===== config.mk =====
export PLATFORM = asap7
export DESIGN_NAME = vid_cnt_match
export DESIGN_NICKNAME = d
export VERILOG_FILES = /design/src/rtl/vid_pkg.sv /design/src/rtl/cmp_chan.sv /design/src/rtl/vid_cnt_match.sv
export SDC_FILE = /design/constraint.sdc
export NUM_CORES = 1
export LEC_CHECK = 0
export BUFFER_PORTS_ARGS = -buffer_cell BUFx2_ASAP7_75t_R
export CORE_ASPECT_RATIO = 0.6
export CORE_MARGIN = 1
export CORE_UTILIZATION = 55
export CORNER = BC
export CTS_CLUSTER_SIZE = 40
export DETAILED_ROUTE_END_ITERATION = 8
export PLACE_DENSITY = 0.76
export RECOVER_POWER = 25
export SKIP_CTS_REPAIR_TIMING = 1
export SLEW_MARGIN = 20
export SYNTH_ARGS = -nofsm -noshare
export SYNTH_HDL_FRONTEND = slang
export SYNTH_SLANG_ARGS = --single-unit

===== constraint.sdc =====
# times in ps, capacitances in fF
create_clock -name sys_clk -period 300 [get_ports sys_clk]
set_clock_uncertainty 20 [all_clocks]
set_input_delay 15 -clock sys_clk [delete_from_list [all_inputs] [get_ports sys_clk]]
set_output_delay 15 -clock sys_clk [all_outputs]
set_load 5 [all_outputs]

===== src/rtl/vid_pkg.sv =====
// vid_pkg: shared types and address helpers for the video counter/compare block
package vid_pkg;
  typedef enum logic {MODE_PULSE = 1'b0, MODE_TOGGLE = 1'b1} mode_t;
  function automatic int unsigned period_addr(int unsigned nch);
    return nch;
  endfunction
endpackage


===== src/rtl/cmp_chan.sv =====
// cmp_chan: one compare channel with registered match pulse and toggle level
module cmp_chan
  import vid_pkg::*;
#(
  parameter int WIDTH = 11
) (
  input  logic             sys_clk,
  input  logic             reset,
  input  logic [WIDTH-1:0] count,
  input  logic             en_eval,
  input  logic             restart,
  input  logic             sel,
  input  logic [WIDTH-1:0] wr_data,
  input  logic             wr_mode,
  output logic             match,
  output logic             level
);
  logic [WIDTH-1:0] cmp;
  mode_t mode;
  logic hit;
  // compares against the pre-write cmp so a new value takes effect next edge
  assign hit = en_eval && (count == cmp);
  always_ff @(posedge sys_clk) begin
    if (reset) begin
      cmp   <= '1;
      mode  <= MODE_PULSE;
      match <= 1'b0;
      level <= 1'b0;
    end else begin
      if (sel) begin
        cmp  <= wr_data;
        mode <= mode_t'(wr_mode);
      end
      match <= hit;
      level <= (restart || sel || mode == MODE_PULSE) ? 1'b0 : level ^ hit;
    end
  end
endmodule


===== src/rtl/vid_cnt_match.sv =====
// vid_cnt_match: programmable-period video counter shared by NCH equality-decode channels
module vid_cnt_match
  import vid_pkg::*;
#(
  parameter int WIDTH = 11,
  parameter int NCH = 4,
  localparam int AW = $clog2(NCH + 1)
) (
  input  logic             sys_clk,
  input  logic             reset,
  input  logic             en,
  input  logic             restart,
  input  logic             wr,
  input  logic [AW-1:0]    wr_addr,
  input  logic [WIDTH-1:0] wr_data,
  input  logic             wr_mode,
  output logic [WIDTH-1:0] count,
  output logic             wrap,
  output logic [NCH-1:0]   match,
  output logic [NCH-1:0]   level
);
  logic [WIDTH-1:0] period;
  logic wrap_cond;
  logic en_eval;
  // the all-ones escape keeps a period written below count from locking up
  assign wrap_cond = (count == period) || (count == '1);
  assign en_eval = en && !restart;
  always_ff @(posedge sys_clk) begin
    if (reset) begin
      count  <= '0;
      wrap   <= 1'b0;
      period <= '1;
    end else begin
      if (wr && wr_addr == AW'(period_addr(NCH))) period <= wr_data;
      count <= restart ? '0 : !en ? count : wrap_cond ? '0 : count + 1'b1;
      wrap  <= en_eval && wrap_cond;
    end
  end
  for (genvar i = 0; i < NCH; i++) begin : g_chan
    cmp_chan #(.WIDTH(WIDTH)) u_chan (
      .sys_clk (sys_clk),
      .reset   (reset),
      .count   (count),
      .en_eval (en_eval),
      .restart (restart),
      .sel     (wr && wr_addr == AW'(i)),
      .wr_data (wr_data),
      .wr_mode (wr_mode),
      .match   (match[i]),
      .level   (level[i])
    );
  end
endmodule


==> run summary, run 1 <==
Status -> finished clean
Vias post-DR -> 4,137
Filler cell count -> 554
First-pass GRT wire length -> 1890 µm
Clock Latency Late Sink -> 48 ps
Starting Density -> 57.1%
Post-synth cell types -> 36
Cells after synthesis -> 463
Std-Cell Core Area -> 106 µm²
Nets@finish -> 539
Die Width -> 15.5 µm
CTS tree -> built
Worst Path Required -> 321 ps
Slew margin rel. -> 51.2%
Seq cells post-synth -> 79
Pwr Density -> 11,300 mW/mm²
ANT cells -> 0
Area of the multi-input gates -> 32.5 µm²
Design Power -> 0.753 mW
Worst path top cell family by delay -> simple AND/OR/NAND/NOR gates
I/O pin cnt -> 40
Port bufs -> 39
Syn nets -> 483
CP Cell Sequence -> OR5x1 > OR5x1 > OR3x2 > AOI211x1 > BUFx2
Starting DRT DRC Count -> 111
Buf/Inv on CP -> 1
Syn-to-layout area delta -> 10.7%
Most frequent CP cell -> OR5x1
Slowest stage delay, CP -> 58 ps
Final period util -> 85.4%
Pins Over Slew Limit -> 0
Hold crit path type -> in2reg
Area of the die -> 157 µm²
Register area share after synthesis -> 38.2%
Peak VDD IR -> 3.24 mV
Vias per cell -> 7.12
WL final -> 1280 µm
Asr flop ratio synth -> 0%
Sequential cell area -> 23.0 µm²
# DRC -> 0
Non-filler cells, final -> 581
Total congestion overflow -> 0
Worst setup path category -> reg2reg
H-tree depth -> 3
Post-DR wirelength/cell -> 2.20 µm
Buffer depth of the longest clock path -> 2
Ratio of cells with drive above 1 in the final layout -> 43.4%
Largest net degree at the start of global routing -> 43
RSZ-0062 raised after global routing -> false
Worst slew pin tran -> 156 ps
CP startpoint kind -> flop
Die Y -> 10.1 µm
HPWL Detailed -> 901 µm
Yosys Warn Count -> 1
Dpl cells -> 529
Drt first pass iters -> 4
Post-synth top flop -> DFFHQNx1
Post-Route Setup TNS -> 0 ps
Slowest CP cell -> DFFHQNx1
Clock transition at the registers of the reported paths -> 19 ps
Setup-failing EPs final -> 0
Vias in the first global route -> 3,550
Post-Syn Area per Cell -> 0.130 µm²
Max FO, Critical Path -> 8
Routability congestion estimate -> 0.595
Row Count -> 29
Post-Syn Area -> 60.4 µm²
Maxcap violations -> 0
Critical Path AT -> 277 ps
CP Capture Type -> flop
Final ANT Viol Nets -> 0
Root Driver -> BUFx4
Clock sink total -> 79
Hold Vio Cnt, Final -> 0
Max Clk Rate -> 3900 MHz
TritonCTS buffer count -> 9
Clock period minus worst slack -> 256 ps
Global Route Usage Sum -> 9.83%
Leak pwr -> 46.1 nW
## logic make-up (layout without fill, tap and decap cells)
| kind of cell | after synthesis | after routing | share of synthesized area (%) |
|---|---|---|---|
| AOI/OAI and AO/OA | 81 | 81 | 14.1 |
| buffers and inverters | 80 | 140 | 8.07 |
| xor gates and xnor gates | 50 | 50 | 13.3 |
| and+or+nand+nor | 173 | 173 | 26.4 |
| DFF | 79 | 79 | 38.2 |
## cell usage after synthesis (3+ instances only)
cell | instances | area share [%]
OA211x2 | 6 | 1.2
AND5x1 | 3 | 0.58
NAND2x1 | 62 | 9.0
BUFx2 | 33 | 4.0
XOR2x2 | 31 | 8.2
OR3x1 | 12 | 1.7
XNOR2x2 | 19 | 5.0
AND3x2 | 3 | 0.51
AND4x1 | 4 | 0.68
AND2x2 | 4 | 0.58
OAI21x1 | 4 | 0.77
OR5x1 | 3 | 0.58
OR2x2 | 56 | 8.1
NOR3x1 | 3 | 0.80
OR4x1 | 12 | 2.0
AND3x1 | 6 | 0.87
DFFHQNx1 | 79 | 38
INVx1 | 41 | 3.0
AO21x1 | 58 | 8.4
## worst min-delay path, stage by stage
cell    delay [ps]
BUFx2           10
BUFx2           12
BUFx2           15
OR2x2           16
AO21x1          14
## layer usage
layer | GRT usage (%) | wire, µm | vias to the layer above
M7 | 0 | 0 | -
M6 | 0 | 0 | 0
M5 | 2.44 | 32 | 0
M4 | 3.81 | 155 | 41
M3 | 16.8 | 547 | 278
M2 | 25.0 | 542 | 2212
M1 | - | - | 1606
## where the power goes
part / internal (mW) / leakage, nW / switching [mW] / total, mW
Clock: 0.132 / 1.37 / 0.140 / 0.272
Sequential: 0.404 / 10.9 / 0.00663 / 0.411
Combinational: 0.0364 / 33.9 / 0.0343 / 0.0707
## worst paths after layout
| path | from | end | slack [ps] | cells after the start |
|---|---|---|---|---|
| worst max-delay path | count[2] | wrap | 44 | 5 |
| worst min-delay path | wr_data[2] | g_chan[0].u_chan.cmp[2] | 2 | 5 |
| worst max register to register | count[2] | wrap | 44 | 5 |
| worst min register to register | g_chan[1].u_chan.mode | g_chan[1].u_chan.level | 25 | 2 |
## sequential cells by signal (all words and copies together), names as in the netlist
| signal | flops |
|---|---|
| g_chan.u_chan.cmp | 44 |
| count | 11 |
| period | 11 |
| g_chan.u_chan.level | 4 |
| g_chan.u_chan.match | 4 |
| g_chan.u_chan.mode | 4 |
| wrap | 1 |
## cell usage in the layout (no fill, tap or decap)
cell      synthesis  routed
BUFx2            33      81
DFFHQNx1         79      79
NAND2x1          62      62
AO21x1           58      58
OR2x2            56      56
INVx1            41      41
XOR2x2           31      31
XNOR2x2          19      19
OR3x1            12      12
OR4x1            12      12
BUFx4             0       9
OA211x2           6       6
AND3x1            6       6
OAI21x1           4       4
AND2x2            4       4
AND4x1            4       4
OR5x1             3       3
AND3x2            3       3
NOR3x1            3       3
AND5x1            3       3
BUFx3             1       3
OAI22x1           2       2
AO222x2           2       2
AO22x1            2       2
NOR2x1            2       2
AO31x2            2       2
BUFx12            0       2
INVx3             0       2
INVx2             1       1
OA31x2            1       1
OR3x2             1       1
AND4x2            1       1
AOI211x1          1       1
AO211x2           1       1
AO221x1           1       1
OA22x2            1       1
NAND3x1           1       1
BUFx4f            2       1
## stage by stage
step	setup WS, ps	utilization (%)	instance area (µm²)	hold slack [ps]
after CTS	56.7	60.8	64.2	-41.2
final	43.8	63.3	66.9	1.64
after global placement	63.5	59.1	62.5	11.2
after global routing	38.2	63.3	66.9	0.102
after detailed placement	60.3	59.1	62.5	11.2
after floorplan	75.0	-	60.4	-9.19
## final cells by class
type,count,area share (%)
tap,58,2.53
inverter,42,2.77
clock inverter,2,0.218
timing repair buffer,83,9.11
sequential,79,34.5
multi-input combinational,304,48.6
clock buffer,13,2.35
No activity file was read; power rests on OpenSTA's default activity.
==> inputs of run 2 (changes only) <==
--- a/config.mk
+++ b/config.mk
@@ -12,7 +12,7 @@
 export CORNER = BC
 export CTS_CLUSTER_SIZE = 40
 export DETAILED_ROUTE_END_ITERATION = 8
-export PLACE_DENSITY = 0.76
+export PLACE_DENSITY = 0.83
 export RECOVER_POWER = 25
 export SKIP_CTS_REPAIR_TIMING = 1
 export SLEW_MARGIN = 20
==> run summary, run 2 (synthesis results as in run 1) <==
Clock transition at the registers of the reported paths -> 19 ps (about the same)
Vias per cell -> 7.00 (-1.7%)
Setup-failing EPs final -> 0 (unchanged)
CP startpoint kind -> flop
Leak pwr -> 46.3 nW (+0.33%)
Failing checks -> hold timing
Top flop regs -> g_chan.u_chan.cmp x44, count x11, period x11
Vias post-DR -> 4,068 (-1.7%)
TritonCTS buffer count -> 9 (unchanged)
Buffer depth of the longest clock path -> 2 (unchanged)
WL M2 -> 517 µm (-4.6%)
Worst path top cell family by delay -> simple AND/OR/NAND/NOR gates
CP Capture Type -> flop
Ratio of cells with drive above 1 in the final layout -> 43.4% (unchanged)
Die Width -> 15.5 µm (unchanged)
Slew margin rel. -> 52.4% (+1.3 points)
Sequential cell area -> 23.0 µm² (unchanged)
Clock period minus worst slack -> 256 ps (-0.321 ps)
Area of the multi-input gates -> 32.5 µm² (unchanged)
Worst Path Required -> 320 ps (about the same)
I/O pin cnt -> 40 (unchanged)
Slowest stage delay, CP -> 58 ps (about the same)
Vias in the first global route -> 3,549 (-0.028%)
Hold Vio Cnt, Final -> 2 (+2)
Hold crit path type -> in2reg
Row Count -> 29 (unchanged)
Total congestion overflow -> 0 (unchanged)
Root Driver -> BUFx4
M3 WL -> 533 µm (-2.6%)
HPWL Detailed -> 880 µm (-2.3%)
Most frequent cells in the layout -> BUFx2, DFFHQNx1, NAND2x1, AO21x1, OR2x2
Slowest CP cell -> DFFHQNx1
Global Route Usage Sum -> 9.39% (-0.44 points)
H-tree depth -> 3 (unchanged)
Worst setup path category -> reg2reg
Critical Path AT -> 276 ps (about the same)
Clock Latency Late Sink -> 47 ps (about the same)
WL final -> 1210 µm (-5.1%)
Final period util -> 85.3% (-0.11 points)
WHS -> -0.283 ps (-1.92 ps)
Port bufs -> 39 (unchanged)
Most flop-heavy register -> g_chan.u_chan.cmp
RSZ-0062 raised after global routing -> false
First-pass GRT wire length -> 1840 µm (-2.8%)
Worst slew pin tran -> 152 ps (-4.04 ps)
Pins Over Slew Limit -> 0 (unchanged)
Area of the die -> 157 µm² (unchanged)
CP Cell Sequence -> OR5x1 > OR5x1 > OR3x2 > AOI211x1 > BUFx2
Post-Route Setup TNS -> 0 ps (unchanged)
# DRC -> 0 (unchanged)
Peak VDD IR -> 3.32 mV (+2.5%)
Routability congestion estimate -> 0.586 (-1.5%)
Starting DRT DRC Count -> 51 (-54%)
Clock sink total -> 79 (unchanged)
Maxcap violations -> 0 (unchanged)
ANT cells -> 0 (unchanged)
Final ANT Viol Nets -> 0 (unchanged)
Status -> finished, violations left
Max Clk Rate -> 3910 MHz (+0.13%)
Post-DR wirelength/cell -> 2.09 µm (-5.1%)
Filler cell count -> 533 (-3.8%)
Pwr Density -> 11,400 mW/mm² (+1.4%)
Std-Cell Core Area -> 106 µm² (unchanged)
DR WL M4 -> 142 µm (-8.4%)
Max FO, Critical Path -> 8 (unchanged)
CTS tree -> built
Die Y -> 10.1 µm (unchanged)
Most frequent CP cell -> OR5x1
Max reg flops -> 44 (unchanged)
Buf/Inv on CP -> 1 (unchanged)
Syn-to-layout area delta -> 10.9%
Starting Density -> 57.1% (unchanged)
Drt first pass iters -> 3 (-1)
Largest net degree at the start of global routing -> 38 (-12%)
Nets@finish -> 538 (-0.19%)
==> run 2: cell count changes in the layout (fill, tap and decap cells not counted) <==
cell | before | now
BUFx4f | 1 | 3
INVx3 | 2 | 1
BUFx2 | 81 | 79
BUFx3 | 3 | 4
==> run 2: cell type report <==
type	count	share of cell area [%]
Clock inverter	1	0.109
Clock buffer	15	2.70
Timing Repair Buffer	82	9.01
Sequential cell	79	34.4
Tap cell	58	2.53
Inverter	42	2.77
Multi-Input combinational cell	304	48.5
==> run 2: per-layer routing <==
layer | vias up | track usage (%) | share of wire, %
M7 | - | 0 | 0
M6 | 0 | 0 | 0
M5 | 0 | 1.89 | 1.5
M4 | 29 | 3.71 | 12
M3 | 261 | 16.7 | 44
M2 | 2173 | 23.5 | 43
M1 | 1605 | - | -
==> run 2: where the power goes <==
part,internal (mW),total [mW],switching [mW]
logic,0.0362,0.0706,0.0344
registers,0.404,0.410,0.00636
clock network,0.146,0.284,0.138
==> run 2: tightest hold or removal path, delay by kind of cell <==
family | cells | cell delay, ps
AO/OA/AOI/OAI | 1 | 18
buffers and inverters | 3 | 45
==> run 2: per-stage QoR <==
step / setup slack (ps) / utilization, % / std cells / total power [mW] / instance area [µm²]
finish: 44.1 / 63.4 / 581 / 0.765 / 67.0
global route: 38.6 / 63.4 / 581 / 0.778 / 67.0
CTS: 56.2 / 60.9 / 545 / 0.755 / 64.4
detailed placement: 60.8 / 59.1 / 529 / 0.486 / 62.5
global placement: 63.4 / 59.1 / 529 / 0.486 / 62.5
floorplan: 75.0 / - / 463 / 0.472 / 60.4
==> run 2: worst paths after layout <==
kind,start,to,slack [ps],cells after the start
worst max-delay path,count[2],wrap,44,5
worst min-delay path,reset,period[5],-0.3,4
worst max register to register,count[2],wrap,44,5
worst min register to register,g_chan[3].u_chan.mode,g_chan[3].u_chan.level,25,2
